File: src/rtl/cell_tx_arbiter_if.sv
// rtl/cell_tx_arbiter_if.sv - request/ack and UART byte handshake bundle for cell_tx_arbiter
// master is the arbiter side; slave is the requesters plus UART side.
interface cell_tx_arbiter_if #(
   parameter int NUM_REQ    = 4,
   parameter int ADDR_WIDTH = 4
);
   localparam int MESSAGE_WIDTH = 2*(ADDR_WIDTH+1)+4;

   logic [NUM_REQ-1:0]               req;
   logic [NUM_REQ*MESSAGE_WIDTH-1:0] msg;
   logic [NUM_REQ-1:0]               ack;
   logic [7:0]                       txdata;
   logic                             send;
   logic                             txdone;

   modport master (
      input  req,
      input  msg,
      output ack,
      output txdata,
      output send,
      input  txdone
   );

   modport slave (
      output req,
      output msg,
      input  ack,
      input  txdata,
      input  send,
      output txdone
   );
endinterface

File: src/rtl/cell_tx_arbiter.sv
// rtl/cell_tx_arbiter.sv - cell-to-UART message arbiter; define CELL_TX_ARB_FIXED_PRIO_EN for fixed priority
// Captures one requester's message and serialises it as bytes i, j, status.
module cell_tx_arbiter #(
   parameter  int NUM_REQ       = 4,
   parameter  int ADDR_WIDTH    = 4,
   localparam int MESSAGE_WIDTH = 2*(ADDR_WIDTH+1)+4,
   localparam int GW            = (NUM_REQ > 1) ? $clog2(NUM_REQ) : 1
) (
   input  logic                  clk_i,
   input  logic                  rst_i,
   cell_tx_arbiter_if.master     cell_if,
   output logic                  busy_o,
   output logic [GW-1:0]         grant_id_o
);

   typedef enum logic [1:0] {
      ST_IDLE = 2'd0,
      ST_SEND = 2'd1,
      ST_WAIT = 2'd2
   } state_t;

   state_t                   state_q, state_d;
   logic [NUM_REQ-1:0]       ack_q, ack_d;
   logic                     send_q, send_d;
   logic [7:0]               txdata_q, txdata_d;
   logic                     busy_q, busy_d;
   logic [GW-1:0]            grant_q, grant_d;
   logic [1:0]               byte_idx_q, byte_idx_d;
   logic [MESSAGE_WIDTH-1:0] msg_q, msg_d;
`ifndef CELL_TX_ARB_FIXED_PRIO_EN
   logic [GW-1:0]            last_grant_q, last_grant_d;
`endif

   logic [MESSAGE_WIDTH-1:0] msg_arr [NUM_REQ];
   logic [GW-1:0]            winner;
   logic                     any_req;
   logic [7:0]               tx_byte;
   logic                     unused_pad;

   for (genvar g = 0; g < NUM_REQ; g++) begin : g_msg
      assign msg_arr[g] = cell_if.msg[g*MESSAGE_WIDTH +: MESSAGE_WIDTH];
   end

   assign any_req    = |cell_if.req;
   assign unused_pad = msg_q[4] ^ msg_q[ADDR_WIDTH+5];

   // Descending scan so the requester found first in search order is written last.
`ifdef CELL_TX_ARB_FIXED_PRIO_EN
   always_comb begin
      winner = '0;
      for (int k = NUM_REQ-1; k >= 0; k--) begin
         if (cell_if.req[GW'(k)]) winner = GW'(k);
      end
   end
`else
   always_comb begin
      int idx;
      winner = '0;
      idx    = 0;
      for (int k = NUM_REQ; k >= 1; k--) begin
         idx = int'(last_grant_q) + k;
         if (idx >= NUM_REQ) idx = idx - NUM_REQ;
         if (cell_if.req[GW'(idx)]) winner = GW'(idx);
      end
   end
`endif

   always_comb begin
      case (byte_idx_q)
         2'd0:    tx_byte = 8'(msg_q[ADDR_WIDTH+6 +: ADDR_WIDTH]);
         2'd1:    tx_byte = 8'(msg_q[5 +: ADDR_WIDTH]);
         default: tx_byte = {4'b0000, msg_q[3:0]};
      endcase
   end

   always_ff @(posedge clk_i or posedge rst_i) begin
      if (rst_i) begin
         state_q      <= ST_IDLE;
         ack_q        <= '0;
         send_q       <= 1'b0;
         txdata_q     <= '0;
         busy_q       <= 1'b0;
         grant_q      <= '0;
         byte_idx_q   <= '0;
         msg_q        <= '0;
`ifndef CELL_TX_ARB_FIXED_PRIO_EN
         last_grant_q <= GW'(NUM_REQ-1);
`endif
      end else begin
         state_q      <= state_d;
         ack_q        <= ack_d;
         send_q       <= send_d;
         txdata_q     <= txdata_d;
         busy_q       <= busy_d;
         grant_q      <= grant_d;
         byte_idx_q   <= byte_idx_d;
         msg_q        <= msg_d;
`ifndef CELL_TX_ARB_FIXED_PRIO_EN
         last_grant_q <= last_grant_d;
`endif
      end
   end

   always_comb begin
      state_d = state_q;
      case (state_q)
         ST_IDLE: if (any_req) state_d = ST_SEND;
         ST_SEND: state_d = ST_WAIT;
         ST_WAIT: begin
            if (cell_if.txdone) state_d = (byte_idx_q == 2'd2) ? ST_IDLE : ST_SEND;
         end
         default: state_d = ST_IDLE;
      endcase
   end

   // Outputs are registered, so ack (entering SEND) and send (leaving SEND) never coincide.
   always_comb begin
      ack_d        = '0;
      send_d       = 1'b0;
      txdata_d     = txdata_q;
      busy_d       = busy_q;
      grant_d      = grant_q;
      byte_idx_d   = byte_idx_q;
      msg_d        = msg_q;
`ifndef CELL_TX_ARB_FIXED_PRIO_EN
      last_grant_d = last_grant_q;
`endif
      case (state_q)
         ST_IDLE: begin
            if (any_req) begin
               ack_d[winner] = 1'b1;
               msg_d         = msg_arr[winner];
               grant_d       = winner;
               busy_d        = 1'b1;
               byte_idx_d    = 2'd0;
`ifndef CELL_TX_ARB_FIXED_PRIO_EN
               last_grant_d  = winner;
`endif
            end
         end
         ST_SEND: begin
            send_d   = 1'b1;
            txdata_d = tx_byte;
         end
         ST_WAIT: begin
            if (cell_if.txdone) begin
               if (byte_idx_q == 2'd2) busy_d = 1'b0;
               else                    byte_idx_d = byte_idx_q + 2'd1;
            end
         end
         default: ;
      endcase
   end

   assign cell_if.ack    = ack_q;
   assign cell_if.send   = send_q;
   assign cell_if.txdata = txdata_q;
   assign busy_o         = busy_q;
   assign grant_id_o     = grant_q;

endmodule

File: src/flat_wrapper.sv
// flat-port wrapper written by rule: the top's interface ports become plain ports
module cell_tx_arbiter_flat 
#(
   parameter  int NUM_REQ       = 4,
   parameter  int ADDR_WIDTH    = 4,
   localparam int MESSAGE_WIDTH = 2*(ADDR_WIDTH+1)+4,
   localparam int GW            = (NUM_REQ > 1) ? $clog2(NUM_REQ) : 1
)
  (clk_i, rst_i, busy_o, grant_id_o, cell_if_req, cell_if_msg, cell_if_ack, cell_if_txdata, cell_if_send, cell_if_txdone);
  cell_tx_arbiter_if #(.NUM_REQ(NUM_REQ), .ADDR_WIDTH(ADDR_WIDTH)) cell_if_i ();
  input  logic clk_i;
  input  logic rst_i;
  output logic busy_o;
  output logic [GW-1:0] grant_id_o;
  input wire logic [$bits(cell_if_i.req)-1:0] cell_if_req;
  input wire logic [$bits(cell_if_i.msg)-1:0] cell_if_msg;
  output wire logic [$bits(cell_if_i.ack)-1:0] cell_if_ack;
  output wire logic [$bits(cell_if_i.txdata)-1:0] cell_if_txdata;
  output wire logic [$bits(cell_if_i.send)-1:0] cell_if_send;
  input wire logic [$bits(cell_if_i.txdone)-1:0] cell_if_txdone;
  assign cell_if_i.req = cell_if_req;
  assign cell_if_i.msg = cell_if_msg;
  assign cell_if_ack = cell_if_i.ack;
  assign cell_if_txdata = cell_if_i.txdata;
  assign cell_if_send = cell_if_i.send;
  assign cell_if_i.txdone = cell_if_txdone;
  cell_tx_arbiter #(.NUM_REQ(NUM_REQ), .ADDR_WIDTH(ADDR_WIDTH)) u_core (.clk_i(clk_i), .rst_i(rst_i), .cell_if(cell_if_i), .busy_o(busy_o), .grant_id_o(grant_id_o));
endmodule
File: config.mk
export PLATFORM = asap7
export DESIGN_NAME = cell_tx_arbiter_flat
export DESIGN_NICKNAME = d
export VERILOG_FILES = /design/src/rtl/cell_tx_arbiter_if.sv /design/src/rtl/cell_tx_arbiter.sv /design/src/flat_wrapper.sv
export SDC_FILE = /design/constraint.sdc
export NUM_CORES = 1
export LEC_CHECK = 0
export ABC_CLOCK_PERIOD_IN_PS = 215
export BUFFER_PORTS_ARGS = -buffer_cell BUFx2_ASAP7_75t_R
export CAP_MARGIN = 20
export CELL_PAD_IN_SITES_DETAIL_PLACEMENT = 1
export CELL_PAD_IN_SITES_GLOBAL_PLACEMENT = 1
export CORE_MARGIN = 2
export CORE_UTILIZATION = 39
export CORNER = BC
export CTS_CLUSTER_DIAMETER = 40
export DETAILED_ROUTE_END_ITERATION = 7
export PLACE_DENSITY_LB_ADDON = 0.1
export SYNTH_ARGS = -nofsm -noshare
export SYNTH_HDL_FRONTEND = slang
export SYNTH_SLANG_ARGS = --single-unit
File: constraint.sdc
# times in ps, capacitances in fF
create_clock -name clk_i -period 215 [get_ports clk_i]
set_input_delay 32.25 -clock clk_i [delete_from_list [all_inputs] [get_ports clk_i]]
set_output_delay 32.25 -clock clk_i [all_outputs]
set_load 1 [all_outputs]
==> metrics, run 1 <==
commonest cells after routing, fill and taps aside=71 x BUFx2, 32 x AND2x2, 30 x INVx1, 30 x DFFASRHQNx1, 30 x TIEHIx1; via count of the routed design=2202; Worst Max-Slew Pin Slew=roughly 81 ps; combinational power share=a little under three fifths; Worst-Skew Late Latency=37 ps; r2r startpoint=u_core.last_grant_q[1]; TritonCTS clock tree=built; Gate Count Post-Synth=roughly 210; total clock buffers created by CTS=5; min Tclk post-route=around 210 ps; Synth area leaders=DFFASRHQNx1 41%, AND2x2 10%, AO21x1 7.3%; Critical Path Start=u_core.last_grant_q[1]; Vert. Die Dim=between 10 and 15 um; drt wl/cell=approximately 1.9 um; crit end category=flip-flop; Peak VDD IR=7.365 mV; number of max-slew violations in the final report=0; Starting Density=approximately 41%; Tcrit/Tclk final=between 90% and 100%; register area share after synthesis=41.10%; startpoint types=flip-flop; Synthesis Warnings=1; Worst R2R End=u_core.msg_q[8]; TNS Setup=0 ps; Rows=30; Port Buf Inserts=66; drt total wl=~690 um; total grt overflow=0; post-synth cell types=30; final net count=around 380; Post-CTS Setup Inserts=0; leakage=roughly 18 nW; r2r setup slk=a little under 10 ps; # DRC=0; Clock Sinks=30; post-synth top area share=around two fifths; H-tree depth=2; io pins=approximately 80; hold_buf cts=0; DR pass1 iterations=4; share of cells above drive strength 1=between 40% and 50%; CP max FO=27; clock skew=roughly 3.2 ps; final setup fails=0; GPL Wtd Cong=between 0.5 and 0.6; dpl hpwl=573.3 um; max_slew headroom=around 75%; Detail Route Antenna Nets=0; final hold vios=0; clock network power share=12.2%; PwrDens=around 38000 nW/um2; Seq pwr share=31.1%; worst reg2reg path depth=6; crit path DAT=around 240 ps; commonest non-fill, non-tap cell in the layout=BUFx2; Synth Area per Inst=between 0.1 and 0.15 um2; area of the multi-input gates=~14 um2; first-pass GRT wire length=~1100 um; number of global-route vias before repair=between 2000 and 2500; Horiz. Die Dim=approximately 12 um; Max-cap violations=0; largest net degree at the start of global routing=28; die footprint=between 150 and 200 um2; Cell Area, Synth=27.67 um2; unrepaired setup endpoints after global routing=false; Internal=about 0.84 mW; DR iter-0 viols=44; net switching power=0.5139 mW; clock buffer depth=2; Core Util, Final=approximately 53%; Worst EP required=~250 ps; core area=67.80 um2; n_diodes=0; status=completed; Via density=~6; switching share of total power=a little under two fifths; Yosys reg bits=30; fmax=slightly below 5000 MHz; fill count=between 500 and 600; Area Growth Syn to Fin=29.93%; biggest area consumer among synthesized cells=DFFASRHQNx1; post-cts sizing count=0; kind of critical path=flip-flop to flip-flop; Root Buffer=BUFx2; GRT Util Overall=5.616%; register area=about 11 um2; clock-pin slew on the worst setup and hold paths=around 23 ps; hold crit path type=input pin to async pin; crit path to=u_core.msg_q[8]
-- layout make-up --
type / count / area share (%)
Clock inverter: 1 / 0.2433
Timing Repair Buffer: 75 / 15.57
Tie cell: 34 / 4.136
Inverter: 31 / 3.812
Tap cell: 60 / 4.866
Multi-Input combinational cell: 136 / 37.59
Clock buffer: 7 / 2.149
Sequential cell: 30 / 31.63
-- worst min path at each step --
stage                                    start                    to  slack (ps)
after global routing                     rst_i  u_core.byte_idx_q[1]           8
after detailed placement  u_core.grant_id_o[0]  u_core.grant_id_o[0]          40
after CTS                                rst_i  u_core.byte_idx_q[1]           8
after floorplan                 cell_if_txdone     u_core.state_q[1]          37
final                                    rst_i  u_core.byte_idx_q[1]           9
after global placement    u_core.grant_id_o[0]  u_core.grant_id_o[0]          39
-- per-layer routing --
metal	routed length [um]	share of wire [%]	global-route usage, %
M2	245	35	10.73
M4	85	12	3.715
M5	61	8.8	3.030
M3	300	43	10.34
M6	0	0	0
M7	0	0	0
-- synthesized netlist by cell type (all sizes together) --
library cell and n:
BUF 15, AOI221 1, INV 31, AO21 23, AND4 10, OAI21 4, AND3 3, OR3 9
TIELO 1, OA211 5, NAND2 8, OA21 16, OR2 1, OR4 2, AO32 1, TIEHI 1
AOI21 2, AO221 8, NOR2 9, AND2 33, NAND3 1, DFFASRHQN 30
-- registers in the layout, indices dropped and copies added, names as in the netlist --
signal / count
u_core.state_q: 2
u_core.last_grant_q: 2
u_core.cell_if.send: 1
u_core.cell_if.ack: 4
u_core.byte_idx_q: 2
u_core.busy_o: 1
u_core.cell_if.txdata: 4
u_core.msg_q: 12
u_core.grant_id_o: 2
-- stage by stage --
| stage | hold slack [ps] | instance area, um2 | total power [mW] | cells | setup slack, ps |
|---|---|---|---|---|---|
| after floorplan | 36.82 | 29.07 | 1.083 | 246 | 24.66 |
| after global placement | 39.21 | 35.09 | 1.196 | 366 | 15.52 |
| after detailed placement | 40.17 | 35.09 | 1.205 | 366 | 14.20 |
| after CTS | 8.206 | 35.95 | 1.367 | 374 | 11.18 |
| after global routing | 7.755 | 35.95 | 1.416 | 374 | 4.300 |
| final | 8.987 | 35.95 | 1.353 | 374 | 9.861 |
-- worst max-delay path: stages, from the launching register on --
cell and delay (ps):
DFFASRHQNx1 48, INVx2 10, OA211x2 31, OA21x2 40
AND2x2 25, OA21x2 17, AO221x2 25
-- power groups by stage --
stage	combinational (mW)	sequential (mW)	clock, mW
2_1_floorplan	0.676	0.407	0
3_3_place_gp	0.769	0.427	0
3_5_place_dp	0.775	0.430	0
4_1_cts	0.777	0.423	0.167
5_1_grt	0.813	0.429	0.173
6_report	0.767	0.421	0.165
-- cell families (layout without fill, tap and decap cells) --
family	Yosys count	count (layout)	share of synthesized area, %
AOI/OAI and AO/OA	60	60	23.45
and+or+nand+nor	76	76	25.40
buffers and inverters	46	114	9.747
DFF	30	30	41.10
other	2	34	0.3161
No activity file was read; power rests on OpenSTA's default activity.
==> run 2: changes to the inputs <==
ABC_CLOCK_PERIOD_IN_PS = unset   (was 215)
PLACE_DENSITY_LB_ADDON = 0.2   (was 0.1)
==> run 2 against run 1 <==
  * Worst hold slack better by 3.1 ps
  * Highest routed layer unchanged
  * First-iteration DRC count up 93%
  * Sequential cell count did not move
  * Global-route usage is 0.25 points lower
  * Setup slack improved by 0.26 ps
  * Sequential power increased by 3%
  * Largest cell class unchanged
==> metrics, run 2 (synthesis gave the netlist of run 1 again) <==
final net count=373 (-0.80%); GRT Util Overall=5.367% (-0.25 points); Max-cap violations=0 (unchanged); min Tclk post-route=204.9 ps (-0.2622 ps); core area=67.80 um2 (unchanged); post-cts sizing count=0 (unchanged); crit end category=flip-flop; number of global-route vias before repair=2158 (-7.0%); final setup fails=0 (unchanged); kind of critical path=flip-flop to flip-flop; critical path's top delay family=compound AO/OA/AOI/OAI gates; CP Cell Sequence=INVx2 > OA211x2 > OA21x2 > AND2x2 > OA21x2 > AO221x2; crit path DAT=237 ps (-2 ps); Biggest register=u_core.msg_q; TritonCTS clock tree=built; commonest non-fill, non-tap cell in the layout=BUFx2; Worst path most repeated cell=OA21x2; Core Util, Final=52.80% (-0.24 points); Peak VDD IR=7.661 mV (+4.0%); TNS Setup=0 ps (unchanged); CP max-delay cell=DFFASRHQNx1; total grt overflow=0 (unchanged); fmax=4881 MHz (+0.13%); clock-pin slew on the worst setup and hold paths=21 ps (-2 ps); hold crit path type=input pin to flip-flop; Worst-Skew Late Latency=36 ps (about the same); max reg flops=12 (unchanged); Post-CTS Setup Inserts=0 (unchanged); Root Buffer=BUFx2; Horiz. Die Dim=12.42 um (unchanged); clock skew=2.954 ps (-0.2307 ps); leakage=17.97 nW (-0.80%); Port Buf Inserts=66 (unchanged); H-tree depth=2 (unchanged); hold_buf cts=0 (unchanged); worst path buffer plus inverter count=1 (unchanged); # DRC=0 (unchanged); clock buffer depth=2 (unchanged); max_slew headroom=72.68% (-2.1 points); GPL Wtd Cong=0.5294 (-0.30%); first-pass GRT wire length=1071 um (-2.8%); unrepaired setup endpoints after global routing=false; io pins=79 (unchanged); largest net degree at the start of global routing=31 (+11%); CP max FO=27 (unchanged); Detail Route Antenna Nets=0 (unchanged); DR iter-0 viols=85 (+93%); Worst EP required=248 ps (-2 ps); n_diodes=0 (unchanged); Starting Density=40.82% (unchanged); total clock buffers created by CTS=5 (unchanged); M4 GRT Util=3.558% (-0.16 points); die footprint=154.3 um2 (unchanged); status=completed; startpoint types=flip-flop; final hold vios=0 (unchanged); drt total wl=663 um (-4.2%); Worst Max-Slew Pin Slew=87.42 ps (+6.569 ps); drt wl/cell=1.787 um (-3.4%); DR pass1 iterations=2 (-2); Tcrit/Tclk final=95.29% (-0.12 points); Rows=30 (unchanged); GR peak layer=M2; Area Growth Syn to Fin=29.35%; number of max-slew violations in the final report=0 (unchanged); Crit path largest cell delay=49 ps (about the same); Via density=5.741 (-2.5%); Clock Sinks=30 (unchanged); M2 usage=10.68% (-0.053 points); dpl hpwl=547.2 um (-4.6%); Vert. Die Dim=12.42 um (unchanged); fill count=530 (-4.5%); commonest cells after routing, fill and taps aside=72 x BUFx2, 32 x AND2x2, 30 x INVx1, 30 x DFFASRHQNx1, 30 x TIEHIx1; via count of the routed design=2130 (-3.3%); share of cells above drive strength 1=46.95% (-0.51 points); PwrDens=37410 nW/um2 (-0.58%); M3 usage=9.485% (-0.86 points)
[run 2: cell types whose count changed in the layout (fill, tap and decap cells not counted), sizes merged]
cell,previous run,this run
BUF,82,80
INV,32,31
[run 2: per-layer routing]
metal	share of wire [%]	routed length, um
M7	0	0
M5	9.0	60
M3	41	275
M2	37	246
M6	0	0
M4	12	80
[run 2: worst paths after layout]
check,depth (start not counted),from,slack (ps),endpoint
max in group asynchronous,3,rst_i,159,u_core.last_grant_q[0]
hold / removal,3,cell_if_txdone,12,u_core.state_q[1]
hold reg to reg,1,u_core.grant_id_o[0],40,u_core.grant_id_o[0]
min in group asynchronous,3,rst_i,19,u_core.cell_if.txdata[3]
setup reg to reg,6,u_core.last_grant_q[1],10,u_core.msg_q[0]
setup / recovery,6,u_core.last_grant_q[1],10,u_core.msg_q[0]
[run 2: power by group]
part | leakage [nW] | switching (mW) | total [mW] | internal, mW
logic | 13.9 | 0.345 | 0.745 | 0.400
clock network | 0.641 | 0.0711 | 0.160 | 0.0891
registers | 3.42 | 0.0857 | 0.433 | 0.347
[run 2: cell type report]
type                       instances  area [um2]  area share, %
sequential                        30       11.37          31.77
inverter                          31       1.371          3.829
multi-input combinational        136       13.52          37.76
tie                               34       1.487          4.155
timing repair buffer              72       5.453          15.23
clock buffer                       8      0.8456          2.363
tap                               60       1.750          4.888
[run 2: tightest hold or removal path: stages]
cell and delay [ps]:
BUFx2 12, OR3x1 12, NAND2x1 5
[run 2: metrics by stage]
step / cell area [um2] / cells / setup WS, ps / hold slack (ps) / power (mW)
5_1_grt: 35.79 / 371 / 2.285 / 10.63 / 1.402
3_5_place_dp: 34.95 / 363 / 10.85 / 39.74 / 1.194
6_report: 35.79 / 371 / 10.12 / 12.09 / 1.339
4_1_cts: 35.79 / 371 / 10.91 / 10.95 / 1.351
3_3_place_gp: 34.95 / 363 / 12.76 / 39.28 / 1.186
2_1_floorplan: 29.07 / 246 / 24.66 / 36.82 / 1.083
==> run 3: changes to the inputs <==
CORE_MARGIN = unset   (was 2)
SLEW_MARGIN = 0   (was unset)
==> run 3 against run 2 <==
  * Die area fell by 30%
  * Sequential power fell by 3%
  * Worst hold slack worse by 1.0 ps
  * Non-clock buffer count increased by 2
  * Via count grew 5.4%
  * Clock skew is 0.21 ps higher
  * Sequential share of layout area down 0.15 points
  * Count of clock-buffer cells in the layout is 1 lower
  * Critical path depth unchanged
  * Routed wire length decreased by 8.6%
  * Power rose by 1.5%
==> metrics, run 3 (synthesis gave the netlist of run 1 again) <==
worst path buffer plus inverter count=1 (unchanged); dpl hpwl=489.9 um (-10%); Biggest register=u_core.msg_q; Design Area, Final=35.97 um2 (+0.49%); die footprint=108.6 um2 (-30%); register area=11.37 um2 (unchanged); hold_buf cts=0 (unchanged); area of the multi-input gates=13.52 um2 (unchanged); largest net degree at the start of global routing=28 (-9.7%); TNS Setup=0 ps (unchanged); clock-pin slew on the worst setup and hold paths=23 ps (+2 ps); Horiz. Die Dim=10.42 um (-16%); io pins=79 (unchanged); M3 routed WL=263 um (-4.4%); Area Growth Syn to Fin=29.98%; Worst-Skew Late Latency=37 ps (about the same); clock buffer depth=2 (unchanged); clock skew=3.163 ps (+0.2094 ps); final setup fails=0 (unchanged); drt total wl=606 um (-8.6%); Worst EP required=248 ps (about the same); DR iter-0 viols=40 (-53%); # DRC=0 (unchanged); total grt overflow=0 (unchanged); status=completed; M2 Routed Length=238 um (-3.3%); commonest cells after routing, fill and taps aside=71 x BUFx2, 32 x AND2x2, 30 x INVx1, 30 x DFFASRHQNx1, 30 x TIEHIx1; n_diodes=0 (unchanged); Clock Sinks=30 (unchanged); M2 usage=15.12% (+4.4 points); fill count=548 (+3.4%); CP Cell Sequence=INVx2 > OA211x2 > OA21x2 > AND2x2 > OA21x2 > AO221x2; Crit path largest cell delay=49 ps (about the same); number of global-route vias before repair=2185 (+1.3%); dpl cell area=35.06 um2 (+0.33%); Post-CTS Setup Inserts=0 (unchanged); commonest non-fill, non-tap cell in the layout=BUFx2; Peak VDD IR=6.452 mV (-16%); post-route setup slack=9.497 ps (-0.6261 ps); Port Buf Inserts=66 (unchanged); crit path DAT=238 ps (about the same); M4 WL post-DR=59 um (-26%); max reg flops=12 (unchanged); M3 usage=12.47% (+3.0 points); Worst Max-Slew Pin Slew=94.33 ps (+6.911 ps); DP Worst Slack=14.46 ps (+3.605 ps); DR pass1 iterations=2 (unchanged); M4 GRT Util=3.067% (-0.49 points); Via density=6.021 (+4.9%); Root Buffer=BUFx2; max_slew headroom=70.52% (-2.2 points); crit end category=flip-flop; via count of the routed design=2246 (+5.4%); number of max-slew violations in the final report=0 (unchanged); min Tclk post-route=205.5 ps (+0.6261 ps); final hold vios=0 (unchanged); CP max FO=27 (unchanged); H-tree depth=2 (unchanged); Tcrit/Tclk final=95.58% (+0.29 points); Worst path most repeated cell=OA21x2; Starting Density=40.82% (unchanged); unrepaired setup endpoints after global routing=false; Core Util, Final=53.05% (+0.26 points); kind of critical path=flip-flop to flip-flop; first-pass GRT wire length=980 um (-8.5%); critical path's top delay family=compound AO/OA/AOI/OAI gates; post-cts sizing count=0 (unchanged); PwrDens=37790 nW/um2 (+1.0%); Detail Route Antenna Nets=0 (unchanged); leakage=18.12 nW (+0.83%); overall power=1.359 mW (+1.5%); fmax=4866 MHz (-0.30%); share of cells above drive strength 1=47.28% (+0.34 points); TritonCTS clock tree=built; Vert. Die Dim=10.42 um (-16%); hold crit path type=input pin to async pin; startpoint types=flip-flop; CP max-delay cell=DFFASRHQNx1; final net count=375 (+0.54%); drt wl/cell=1.625 um (-9.1%); Max-cap violations=0 (unchanged); GPL Wtd Cong=0.5142 (-2.9%); total clock buffers created by CTS=5 (unchanged); GRT Util Overall=6.944% (+1.6 points); GR peak layer=M2; Rows=30 (unchanged); core area=67.80 um2 (unchanged)
==> run 3: area by class of cell <==
cell class / instances / share of cell area (%)
multi-input combinational: 136 / 37.58
sequential: 30 / 31.62
timing repair buffer: 74 / 15.48
tap: 60 / 4.864
tie: 34 / 4.135
inverter: 31 / 3.810
clock buffer: 7 / 2.310
clock inverter: 1 / 0.2027
==> run 3: where the power goes <==
group	switching [mW]	total (mW)	internal (mW)
clock network	0.0767	0.173	0.0963
registers	0.0732	0.420	0.347
logic	0.361	0.766	0.405
==> run 3: final timing paths <==
check / from / end / slack [ps] / depth (start not counted)
max in group asynchronous: rst_i / u_core.msg_q[6] / 144 / 3
hold / removal: rst_i / u_core.state_q[0] / 11 / 2
min in group clk_i: cell_if_txdone / u_core.state_q[1] / 12 / 3
setup reg to reg: u_core.last_grant_q[1] / u_core.msg_q[2] / 9 / 6
setup / recovery: u_core.last_grant_q[1] / u_core.msg_q[2] / 9 / 6
hold reg to reg: u_core.grant_id_o[0] / u_core.grant_id_o[0] / 40 / 1
==> run 3: through the flow <==
step / hold slack [ps] / cells
after floorplan: 36.82 / 246
after CTS: 11.01 / 373
final: 11.06 / 373
after global routing: 10.66 / 373
after global placement: 39.20 / 365
after detailed placement: 39.51 / 365
==> run 3: routing by layer <==
layer,up-vias,part of all wire [%]
M1,877,-
M2,1190,39
M3,138,43
M4,41,9.7
M5,0,7.4
M6,0,0
M7,-,0
